--- config.mk ---
export PLATFORM = asap7
export DESIGN_NAME = hamming_bank
export DESIGN_NICKNAME = d
export VERILOG_FILES = /design/src/rtl/hamming_pkg.sv /design/src/rtl/hamming_secded_decoder.sv /design/src/rtl/hamming_bank.sv
export SDC_FILE = /design/constraint.sdc
export NUM_CORES = 1
export LEC_CHECK = 0
export BUFFER_PORTS_ARGS = -buffer_cell BUFx4_ASAP7_75t_R
export CAP_MARGIN = 30
export CORE_MARGIN = 1
export CORE_UTILIZATION = 56
export CORNER = BC
export DETAILED_ROUTE_END_ITERATION = 12
export GPL_TIMING_DRIVEN = 0
export HOLD_SLACK_MARGIN = 12.0
export PLACE_DENSITY = 0.77
export SLEW_MARGIN = 40
export SYNTH_ARGS = -nofsm -noshare
export SYNTH_HDL_FRONTEND = slang
export SYNTH_SLANG_ARGS = --single-unit
export TNS_END_PERCENT = 100
--- constraint.sdc ---
# times in ps, capacitances in fF
create_clock -name i_clk -period 510 [get_ports i_clk]
set_clock_uncertainty 20 [all_clocks]
set_input_delay 25.5 -clock i_clk [delete_from_list [all_inputs] [get_ports i_clk]]
set_output_delay 25.5 -clock i_clk [all_outputs]
set_load 10 [all_outputs]
--- src/rtl/hamming_pkg.sv ---
// Shared constants, FSM states and the SECDED encoder for the ECC memory bank.
// Codeword bit index equals Hamming position; bit 0 carries overall parity.
package hamming_pkg;
   localparam int CW_WIDTH = 13;
   localparam int DATA_W   = 8;

   // DATA_POS[i] is the codeword position of data bit i; PAR_POS[p] holds check bit p.
   localparam logic [7:0][3:0] DATA_POS = {4'd12, 4'd11, 4'd10, 4'd9, 4'd7, 4'd6, 4'd5, 4'd3};
   localparam logic [3:0][3:0] PAR_POS  = {4'd8, 4'd4, 4'd2, 4'd1};

   typedef enum logic [1:0] {ST_IDLE, ST_READ, ST_DECODE, ST_SCRUB} state_t;

   function automatic logic [CW_WIDTH-1:0] hamming_encode(input logic [DATA_W-1:0] d);
      logic [CW_WIDTH-1:0] cw;
      logic                par;
      cw = '0;
      for (int i = 0; i < DATA_W; i++) cw[DATA_POS[i]] = d[i];
      // Check-bit positions are still zero here, so each parity sees data bits only.
      for (int p = 0; p < 4; p++) begin
         par = 1'b0;
         for (int b = 1; b < CW_WIDTH; b++) if (b[p]) par ^= cw[b];
         cw[PAR_POS[p]] = par;
      end
      cw[0] = ^cw[CW_WIDTH-1:1];
      return cw;
   endfunction
endpackage

--- src/rtl/hamming_secded_decoder.sv ---
// Combinational SECDED decode: corrected data, rewritable codeword and SEC/DED flags.
module hamming_secded_decoder
   import hamming_pkg::*;
(
   input  logic [CW_WIDTH-1:0] cw,
   output logic [DATA_W-1:0]   data,
   output logic [CW_WIDTH-1:0] cw_fixed,
   output logic                sec,
   output logic                ded
);
   logic [3:0]          syn;
   logic                par;
   logic [CW_WIDTH-1:0] flipped;

   always_comb begin
      syn = '0;
      for (int b = 1; b < CW_WIDTH; b++) if (cw[b]) syn ^= b[3:0];
      par     = ^cw;
      flipped = cw;
      sec     = 1'b0;
      ded     = 1'b0;
      if (par) begin
         if (syn == 4'd0) begin
            flipped[0] = ~cw[0];
            sec        = 1'b1;
         end else if (syn <= 4'd12) begin
            flipped[syn] = ~cw[syn];
            sec          = 1'b1;
         end else begin
            ded = 1'b1;
         end
      end else if (syn != 4'd0) begin
         ded = 1'b1;
      end
      // On DED nothing was flipped, so data comes back uncorrected.
      data = '0;
      for (int i = 0; i < DATA_W; i++) data[i] = flipped[DATA_POS[i]];
      cw_fixed = sec ? hamming_encode(data) : cw;
   end
endmodule

--- src/rtl/hamming_bank.sv ---
// One ECC bank: SECDED-encoded storage, read/decode/scrub FSM and saturating error counter.
module hamming_bank
   import hamming_pkg::*;
#(
   parameter int ADDR_WIDTH = 4,
   parameter int CNT_WIDTH  = 8
) (
   input  logic                  i_clk,
   input  logic                  i_rst,
   input  logic                  i_en,
   input  logic                  i_wr_en,
   input  logic [ADDR_WIDTH-3:0] i_address,
   input  logic [DATA_W-1:0]     i_data,
   input  logic [CW_WIDTH-1:0]   i_inject,
   output logic [DATA_W-1:0]     o_data,
   output logic                  o_valid,
   output logic                  o_sec,
   output logic                  o_ded,
   output logic                  o_busy,
   output logic [CNT_WIDTH-1:0]  o_err_count
);
   localparam int DEPTH = 2 ** (ADDR_WIDTH - 2);

   logic [CW_WIDTH-1:0]   mem [DEPTH];
   state_t                state;
   logic [ADDR_WIDTH-3:0] addr_q;
   logic [CW_WIDTH-1:0]   cw_q;

   logic [DATA_W-1:0]     dec_data;
   logic [CW_WIDTH-1:0]   dec_cw;
   logic                  dec_sec, dec_ded;

   logic                  mem_we;
   logic [ADDR_WIDTH-3:0] mem_wa;
   logic [CW_WIDTH-1:0]   mem_wd;

   hamming_secded_decoder u_dec (
      .cw       (cw_q),
      .data     (dec_data),
      .cw_fixed (dec_cw),
      .sec      (dec_sec),
      .ded      (dec_ded)
   );

   // cw_q is untouched in SCRUB, so the decoder still presents the corrected word there.
   always_comb begin
      mem_we = 1'b0;
      mem_wa = i_address;
      mem_wd = hamming_encode(i_data) ^ i_inject;
      if (!i_rst) begin
         if (state == ST_IDLE && i_en && i_wr_en) begin
            mem_we = 1'b1;
         end else if (state == ST_SCRUB) begin
            mem_we = 1'b1;
            mem_wa = addr_q;
            mem_wd = dec_cw;
         end
      end
   end

   always_ff @(posedge i_clk) begin
      if (mem_we) mem[mem_wa] <= mem_wd;
   end

   always_ff @(posedge i_clk) begin
      if (i_rst) begin
         state       <= ST_IDLE;
         o_data      <= '0;
         o_valid     <= 1'b0;
         o_sec       <= 1'b0;
         o_ded       <= 1'b0;
         o_err_count <= '0;
      end else begin
         o_valid <= 1'b0;
         unique case (state)
            ST_IDLE: begin
               if (i_en && !i_wr_en) begin
                  addr_q <= i_address;
                  state  <= ST_READ;
               end
            end
            ST_READ: begin
               cw_q  <= mem[addr_q];
               state <= ST_DECODE;
            end
            ST_DECODE: begin
               o_data  <= dec_data;
               o_sec   <= dec_sec;
               o_ded   <= dec_ded;
               o_valid <= 1'b1;
               if ((dec_sec || dec_ded) && o_err_count != {CNT_WIDTH{1'b1}})
                  o_err_count <= o_err_count + 1'b1;
               state <= dec_sec ? ST_SCRUB : ST_IDLE;
            end
            ST_SCRUB: state <= ST_IDLE;
            default:  state <= ST_IDLE;
         endcase
      end
   end

   assign o_busy = (state != ST_IDLE);
endmodule

* Yosys cells after proc, flatten, opt, wreduce, memory -nomap -nowiden
Memories as Yosys holds them, arrays and structs flattened. A register that Yosys moved wholly into a read port is not among the register bits.
Index checks and enable logic that the tools add are counted.
** Storage, ports and cells
- Flip-flop bits (word level) :: 23
- Output and inout bits :: 20
- Bits in writable memories :: 52
- Memories kept :: 1
- Input bits :: 27
** Memories
- mem :: words 4, bits a word 13, read ports 1, clocked after memory_dff 1, write ports 1, RTL line hamming_bank.sv:24 : logic [CW_WIDTH-1:0] mem [DEPTH];
** Cells by class
- $add $sub $neg :: 1
- Equal/unequal tests :: 5
- Magnitude comparators :: 3
- Reduce and logical (&&, ||, !) cells :: 17
- Bitwise operators :: 43
- Muxes and demuxes :: 44
** Operator list (count)
- two-way mux 13 bit :: 6
- XOR 1 bit :: 28
- XOR reduction 12 bit :: 2
- two-way mux 4 bit :: 5
- two-way mux 1 bit :: 17
- two-way mux 2 bit :: 7
- bitwise mux 13 bit :: 1
- XOR reduction 13 bit :: 1
- XOR 13 bit :: 1
- two-way mux 12 bit :: 1
- two-way mux 3 bit :: 4
- inverter 2 bit :: 6
- adder 8 x 1 -> 8 bit (second input constant) :: 1
- != test 8 bit (second input constant) :: 1
- case mux 2 bit (4 select lines) :: 1
- inverter 3 bit :: 2
- logical AND 1 bit :: 5
- less-than comparator 4 x 5 -> 1 bit (second input constant) :: 1
- binary-select mux 1 bit (select 4 bit) :: 1
- demux 1 bit (select 4 bit) :: 1
- == test 2 bit (second input constant) :: 2
- greater-or-equal comparator 4 x 1 -> 1 bit (second input constant) :: 1
- less-or-equal comparator 4 bit (second input constant) :: 1
- zero test 4 bit :: 1
- 11 further kinds :: 16

* Depth between registers and ports, before layout
Gate-level depths: netlist of the first run.
- Depth after elaboration :: 37
- Gate-level depth with buffers :: 15
- Mapped depth without buffers :: 12

* Hierarchy
Synthesis of the first run repeated with hierarchy kept, for this count alone.
** Unflattened totals
- Cells, all modules :: 705
- Area total of the unflattened synthesis :: 87.626 um^2
** Modules (own cells, without submodules)
- hamming_bank :: times used 1, area each 65.493 um^2, cells each 511, seq. area each 25.661 um^2
- hamming_secded_decoder :: times used 1, area each 22.132 um^2, cells each 194, seq. area each 0.000 um^2

* Least setup slack after synthesis of the first run
OpenSTA, ideal clock, no wires.
- Path type :: register -> register
- Start :: reg cw_q[10] (read register of mem)
- End :: mem mem[0][1]
- Required time :: 474.7 ps
- Arrival time :: 349.1 ps
- Path slack :: 125.6 ps
- Cell stages (with the launch flop) :: 16
- Cell sequence :: DFFHQNx1 > BUFx4f > XNOR2x1 > XNOR2x2 > XNOR2x2 > AND2x2 > OR3x1 > NAND3x1 > BUFx3 > AO31x2 > XNOR2x2 > XNOR2x2 > XNOR2x1 > AO221x1 > BUFx3 > AOI21x1
** Between the ends
- Cells in the longest elaborated chain, start to end :: 21
- Elaborated cells between the ends (all ways) :: 31
- Classes of those cells :: order compare: 3; mux: 18; bitwise: 7; reduce/logical: 3
** RTL lines
- start: declaration :: RTL line hamming_bank.sv:27 : logic [CW_WIDTH-1:0] cw_q;
- two-way mux 4 bit :: RTL line hamming_secded_decoder.sv:17 : for (int b = 1; b < CW_WIDTH; b++) if (cw[b]) syn ^= b[3:0];
- inverter 3 bit (no source line)
- two-way mux 4 bit :: RTL line hamming_secded_decoder.sv:17
- inverter 2 bit (no source line)
- two-way mux 4 bit :: RTL line hamming_secded_decoder.sv:17
- less-than comparator 4 x 5 -> 1 bit (not written as such) / greater-or-equal comparator 4 x 1 -> 1 bit (equally long branches) :: RTL line hamming_secded_decoder.sv:27 : flipped[syn] = ~cw[syn];
- logical AND 1 bit (not written as such) :: RTL line hamming_secded_decoder.sv:27
- two-way mux 1 bit (not written as such) :: RTL line hamming_secded_decoder.sv:27
- (+2 left out)
- two-way mux 13 bit :: RTL line hamming_secded_decoder.sv:26 : end else if (syn <= 4'd12) begin
- two-way mux 12 bit :: RTL line hamming_secded_decoder.sv:23 : if (syn == 4'd0) begin
- two-way mux 13 bit :: RTL line hamming_secded_decoder.sv:22 : if (par) begin
- XOR 1 bit (4 in a row) :: RTL line hamming_pkg.sv:21 : for (int b = 1; b < CW_WIDTH; b++) if (b[p]) par ^= cw[b];
- two-way mux 13 bit * :: RTL line hamming_secded_decoder.sv:38 : cw_fixed = sec ? hamming_encode(data) : cw;
- two-way mux 13 bit * :: RTL line hamming_bank.sv:53 : end else if (state == ST_SCRUB) begin
- two-way mux 13 bit * :: RTL line hamming_bank.sv:51 : if (state == ST_IDLE && i_en && i_wr_en) begin
- two-way mux 13 bit * :: RTL line hamming_bank.sv:50 : if (!i_rst) begin
- end: declaration :: RTL line hamming_bank.sv:24
Mark *: on every way between the ends. The rest lies on a longest branch, timed or not. The select of a mux whose other input is x is not followed.

* Worst setup path after layout of the first run
- Start :: reg cw_q[11] (read register of mem)
- End :: mem mem[0][1]
** Between the ends
- Cells in the longest elaborated chain, start to end :: 19
- Elaborated cells between the ends (all ways) :: 29
- Classes of those cells :: order compare: 3; mux: 17; bitwise: 6; reduce/logical: 3
** RTL lines (RTL line)
- two-way mux 4 bit :: hamming_secded_decoder.sv:17
- inverter 2 bit (no source line)
- two-way mux 4 bit :: hamming_secded_decoder.sv:17
- less-than comparator 4 x 5 -> 1 bit (not written as such) / greater-or-equal comparator 4 x 1 -> 1 bit (equally long branches) :: hamming_secded_decoder.sv:27
- logical AND 1 bit (not written as such) :: hamming_secded_decoder.sv:27
- two-way mux 1 bit (not written as such) :: hamming_secded_decoder.sv:27
- demux 1 bit (select 4 bit) :: hamming_secded_decoder.sv:27
- bitwise mux 13 bit :: hamming_secded_decoder.sv:27
- two-way mux 13 bit :: hamming_secded_decoder.sv:26
- two-way mux 12 bit :: hamming_secded_decoder.sv:23
- two-way mux 13 bit :: hamming_secded_decoder.sv:22
- XOR 1 bit (4 in a row) :: hamming_pkg.sv:21
- two-way mux 13 bit * :: hamming_secded_decoder.sv:38
- two-way mux 13 bit * :: hamming_bank.sv:53
- two-way mux 13 bit * :: hamming_bank.sv:51
- two-way mux 13 bit * :: hamming_bank.sv:50
Marked as above.

==> results of run 1 <==
timing repair:
item / 4_1_cts / 5_1_grt
setup buffers: 0 / 0
hold endpoints to repair: 33 / 2
hold buffers: 22 / 2
layer usage:
metal  up-vias  wire (um)  track usage [%]
M7           -          0                0
M6           0          0                0
M5           0         22             2.03
M4          26        159             2.83
M3         304        802             20.9
M2        3206        659             24.3
M1        2332          -                -
state kept, by name, summed over array words and instances (netlist names):
register and cells:
o_sec 1, mem 52, o_err_count 8, state 2, o_data 8, addr_q 2
o_ded 1, cw_q 13, o_valid 1
area by class of cell:
| type | count | area [sq um] | area share, % |
|---|---|---|---|
| Multi-Input combinational cell | 465 | 50.6 | 54.4 |
| Clock inverter | 3 | 0.292 | 0.314 |
| Inverter | 61 | 2.67 | 2.87 |
| Clock buffer | 13 | 1.41 | 1.52 |
| Sequential cell | 88 | 25.7 | 27.6 |
| Timing Repair Buffer | 69 | 6.34 | 6.82 |
| Tap cell | 88 | 2.57 | 2.76 |
| Buffer | 41 | 3.44 | 3.70 |
cells in the mapped netlist:
cell type	count	area share, %
AND2x2	53	5.6
AND3x1	26	2.8
AND3x2	1	0.12
AND4x1	2	0.25
AO21x1	79	8.4
AO221x1	2	0.35
AO31x2	8	2.3
AO32x1	3	0.42
AOI211x1	3	0.64
AOI21x1	22	3.1
AOI22x1	1	0.18
BUFx2	32	2.8
BUFx3	3	0.32
BUFx4f	1	0.14
BUFx6f	5	0.89
DFFHQNx1	88	31
INVx1	61	3.2
MAJx2	1	0.16
NAND2x1	51	5.4
NAND3x1	5	0.97
NOR2x1	48	5.1
NOR3x1	6	1.2
OA211x2	36	5.1
OA21x2	18	2.2
OA22x2	2	0.35
OA31x2	2	0.53
OAI21x1	4	0.57
OR2x2	5	0.53
OR3x1	16	1.7
OR4x1	6	0.74
OR5x1	2	0.28
XNOR2x1	8	1.7
XNOR2x2	40	7.8
XOR2x1	1	0.21
XOR2x2	14	2.7
critical path, stage by stage (launching register included):
cell and delay [ps]:
DFFHQNx1 46, BUFx3 25, XOR2x2 35, XNOR2x2 29
XNOR2x2 29, NOR2x1 22, NAND3x1 25, BUFx3 26
AO31x2 27, XNOR2x2 24, XNOR2x2 26, XNOR2x1 14
AO221x1 21, BUFx3 18, AOI21x1 9
metrics by stage:
| stage | area [sq um] | instances | setup slack [ps] | util [%] |
|---|---|---|---|---|
| 2_1_floorplan | 82.3 | 655 | 126 | - |
| 3_3_place_gp | 89.5 | 788 | 105 | 62.3 |
| 3_5_place_dp | 89.5 | 788 | 103 | 62.3 |
| 4_1_cts | 92.8 | 826 | 104 | 64.6 |
| 5_1_grt | 93.0 | 828 | 90.4 | 64.7 |
| 6_report | 93.0 | 828 | 101 | 64.7 |
logic make-up (layout without fill, tap and decap cells):
group | count (synthesis) | count (layout) | share of synthesized area [%]
AND/OR/NAND/NOR | 221 | 221 | 24.7
AO/OA/AOI/OAI | 180 | 180 | 24.2
buffers and inverters | 102 | 187 | 7.42
flip-flops | 88 | 88 | 31.2
XOR/XNOR | 63 | 63 | 12.4
adder cells (fa/ha/maj) | 1 | 1 | 0.159
layout by cell type (no fill, tap or decap), drive strengths merged:
| master | netlist | routed |
|---|---|---|
| OR4 | 6 | 6 |
| OA21 | 18 | 18 |
| INV | 61 | 64 |
| AOI211 | 3 | 3 |
| OA211 | 36 | 36 |
| AO221 | 2 | 2 |
| OR5 | 2 | 2 |
| AOI21 | 22 | 22 |
| DFFHQN | 88 | 88 |
| XOR2 | 15 | 15 |
| AO32 | 3 | 3 |
| OAI21 | 4 | 4 |
| OA31 | 2 | 2 |
| OR3 | 16 | 16 |
| AND2 | 53 | 53 |
| NAND2 | 51 | 51 |
| OR2 | 5 | 5 |
| AO31 | 8 | 8 |
| NAND3 | 5 | 5 |
| AND4 | 2 | 2 |
| BUF | 41 | 123 |
| NOR3 | 6 | 6 |
| NOR2 | 48 | 48 |
| XNOR2 | 48 | 48 |
| AOI22 | 1 | 1 |
| AO21 | 79 | 79 |
| MAJ | 1 | 1 |
| AND3 | 27 | 27 |
| OA22 | 2 | 2 |
worst paths after layout:
check / startpoint / to / slack (ps) / cells past startpoint
min: i_inject[7] / mem[0][7]$_DFFE_PP_ / 13 / 4
max: cw_q[11]$_DFFE_PP_ / mem[0][1]$_DFFE_PP_ / 101 / 14
max reg2reg: cw_q[11]$_DFFE_PP_ / mem[0][1]$_DFFE_PP_ / 101 / 14
min reg2reg: mem[2][1]$_DFFE_PP_ / mem[2][1]$_DFFE_PP_ / 25 / 2
==> results.toml, run 1 <==
[outcome]
status = "finished, final reports clean"

[cts]
h-tree-depth = 3
cts.path.max_buffers = 2
clk_pin_slew_worst_paths_ps = 20
cts_buffers = 9
clk_latency_ps = 49
cts_tree = "done"
cts_sinks = 88
root_buffer = "BUFx4"
post_cts_resized = 0

[floorplanning]
row_count = 44
start_util_pct = 57.3
die_area_sq_um = 200
die_h_um = 14.1
core_area_sq_um = 144
fp.dieW_um = 14.1
io_pins = 47

[sta]
hold_violations = 0
rsz0062_at_grt = "no"
fin_crit_sh_pct = 80.1
setup_tns_ps = 0
finalCriticalPeriod_ps = 409
max_slew_margin_pct = 82.1
max_freq_mhz = 2450
slew_violations = 0
setup_viol = 0
worst_slew_pin_slew_ps = 57.2
fin_hold_ws_ps = 12.6

[route]
first_iter_violations = 157
drc = 0
ant_nets = 0
vias_per_cell = 7.09
dr.pass1.iters = 4
num_vias = 5868
post_drt_wl_per_cell_um = 1.99
routed_wl_um = 1640

[worst_setup_path]
crit_fanout = 10
critical_path_arrival_ps = 429
worst_setup_path_start_kind = "flip-flop"
criticalPathCategory = "reg2reg"
critPathRequiredTime_ps = 530
setup.worst_path.end_class = "flip-flop"

[yosys]
synth_warnings = 1
syn_avg_cell_area_sq_um = 0.126
ys_ff_latch = 88
netlist_area_sq_um = 82.3
ys_seq_area_share_pct = 31.2
yosysUniqueCellTypes = 35
synthesis.instances = 655
synth_nets = 682

[global_route]
grt_pass1_wl_um = 2600
grt_max_degree = 15
grt_overflow_total = 0
grt_use_total_pct = 10.3
grt_pass1_vias = 5311

[finish]
nets = 762
antennaDiodeCount = 0
drive_gt1_share_pct = 41.4
fill_cells = 738
syn_to_final_growth_pct = 12.9

[job]
drv_cap = 0

[placement]
hpwl_um = 1280
gp_congestion = 0.605
place.port_buffers = 45

[hold_path]
hold_class = "in2reg"
Power of run 1 is not shown: default switching activity piles up to over one toggle a cycle in this logic, so the estimate is an artifact.
==> inputs of run 2 (changes only) <==
Clock period 510 ps to 385 ps, I/O delays scaled along.
==> run 2 against run 1 <==
The run now ends with setup timing unresolved. Highest routed layer unchanged. Flip-flop and latch count is the same. Sequential share of layout area shrank 1.3 points. Design area grew 5.1%. Global-route usage grew 0.49 points. Maximum frequency grew 5.5%. Via count rose by 4.6%.
==> results.toml, run 2 (synthesis gave the netlist of run 1 again) <==
[worst_setup_path]
ff2ff_path_depth = 15
critical_path.cell_chain = "BUFx3 -> XNOR2x1 -> XNOR2x2 -> XNOR2x2 -> BUFx6f -> OR4x1 -> AND2x2 -> AOI22x1 -> BUFx6f -> AND4x1 -> AOI211x1 -> AO21x1 -> OA211x2 -> OA31x2 -> OA22x2"
crit_family = "compound AO/OA/AOI/OAI gates"
r2r_setup_slack_ps = -2
regToRegEndpoint = "mem[0][0]$_DFFE_PP_"
worst-path-stages = 15
cp_num_buf_inv = 3
criticalPathCategory = "reg2reg"
critPathLaunch = "cw_q[11]$_DFFE_PP_"
r2r_start = "cw_q[11]$_DFFE_PP_"
endpoint = "mem[0][0]$_DFFE_PP_"
cp_slowest_cell = "DFFHQNx1"
worst_setup_path_start_kind = "flip-flop"
setup.worst_path.end_class = "flip-flop"
critical_path_arrival_ps = 416
slowest_delay_ps = 43
crit_fanout = 5
critPathRequiredTime_ps = 413

[global_route]
grt_pass1_wl_um = 2720
grt_overflow_total = 0
grt_pass1_vias = 5557
grt_use_total_pct = 10.8
grt_max_degree = 15

[hold_path]
holdCritStartpoint = "i_data[5]"
hold_class = "in2reg"

[placement]
dpl_worst_slack_ps = -22.4
place.port_buffers = 45
gp_congestion = 0.605
hpwl_um = 1280

[sta]
hold_violations = 0
setup_viol = 5
finalCriticalPeriod_ps = 387
fin_crit_sh_pct = 101
rsz0062_at_grt = "yes"
fin_hold_ws_ps = 13.1
worst_slew_pin_slew_ps = 47.5
setup_ws_ps = -2.29
max_freq_mhz = 2580
max_slew_margin_pct = 85.2
slew_violations = 0

[finish]
antennaDiodeCount = 0
syn_to_final_growth_pct = 18.7
regMostFlops = "mem"
fin_util_pct = 68.0
top_regs = "mem: 52 flops, cw_q: 13 flops"
layout_common_cells = "DFFHQNx1 (86), AO21x1 (78), BUFx2 (65)"
nets = 811
fill_cells = 719
drive_gt1_share_pct = 46.0
multiInputGateArea_sq_um = 50.9
layout_commonest_cell = "DFFHQNx1"
largest_reg_flops = 52
seqCellArea_sq_um = 25.7

[outcome]
status = "finished with violations"
failed_checks = "setup timing"

[floorplanning]
fp.dieW_um = 14.1
io_pins = 47
die_area_sq_um = 200
core_area_sq_um = 144
row_count = 44
start_util_pct = 57.3
die_h_um = 14.1

[route]
drc = 0
dr.pass1.iters = 3
ant_nets = 0
num_vias = 6137
first_iter_violations = 139
routed_wl_um = 1750
vias_per_cell = 7.00
post_drt_wl_per_cell_um = 1.99

[job]
drv_cap = 0

[cts]
h-tree-depth = 3
cts_tree = "done"
cts_buffers = 9
clk_pin_slew_worst_paths_ps = 21
cts_sinks = 88
root_buffer = "BUFx4"
cts.path.max_buffers = 2
clk_latency_ps = 49
[run 2: cell count changes in the layout (fill, tap and decap cells not counted), sizes merged]
| cell | delta |
|---|---|
| BUF | +49 |
[run 2: what timing repair did]
action | 4_1_cts | 5_1_grt
gates cloned | 1 | 0
setup endpoints to repair | 20 | 20
setup buffers | 28 | 14
pin swaps | 15 | 21
resized for setup | 9 | 4
endpoints found under the hold margin | 49 | 0
hold buffers | 31 | 0
[run 2: layout make-up]
type                            count  share of cell area [%]
Multi-Input combinational cell    465                    52.0
Inverter                           61                    2.73
Sequential cell                    88                    26.3
Timing Repair Buffer              119                    11.0
Clock buffer                       13                    1.45
Buffer                             40                    3.55
Clock inverter                      3                   0.298
Tap cell                           88                    2.63
[run 2: how the worst min path moves through the flow]
stage	endpoint	slack, ps	cells after the start
final	mem[2][8]$_DFFE_PP_	13	5
after global routing	mem[2][8]$_DFFE_PP_	13	5
after CTS	addr_q[1]$_DFFE_PP_	12	5
after detailed placement	o_err_count[7]$_SDFFE_PP0P_	16	2
after global placement	o_err_count[7]$_SDFFE_PP0P_	16	2
after floorplan	addr_q[0]$_DFFE_PP_	3	1
[run 2: through the flow]
stage,TNS [ps],area [sq um],cells
after floorplan,0,82.3,655
after global placement,-336,89.5,788
after detailed placement,-400,89.5,788
after CTS,0,96.5,864
after global routing,-70.5,97.7,877
final,-6.04,97.7,877
[run 2: layer usage]
layer	global-route usage, %	vias up	wire (um)
M5	2.09	0	26
M7	0	-	0
M3	22.4	352	871
M4	3.26	32	183
M6	0	0	0
M1	-	2427	-
M2	24.6	3326	668
[run 2: worst register-to-register path: cells and delay by family, from the launching register on]
family	cells	stage delay, ps
AOI/OAI and AO/OA	6	131
buffers and inverters	3	56
xor gates and xnor gates	3	71
DFF	1	43
and+or+nand+nor	3	67
Power of run 2 is left out for the same reason.
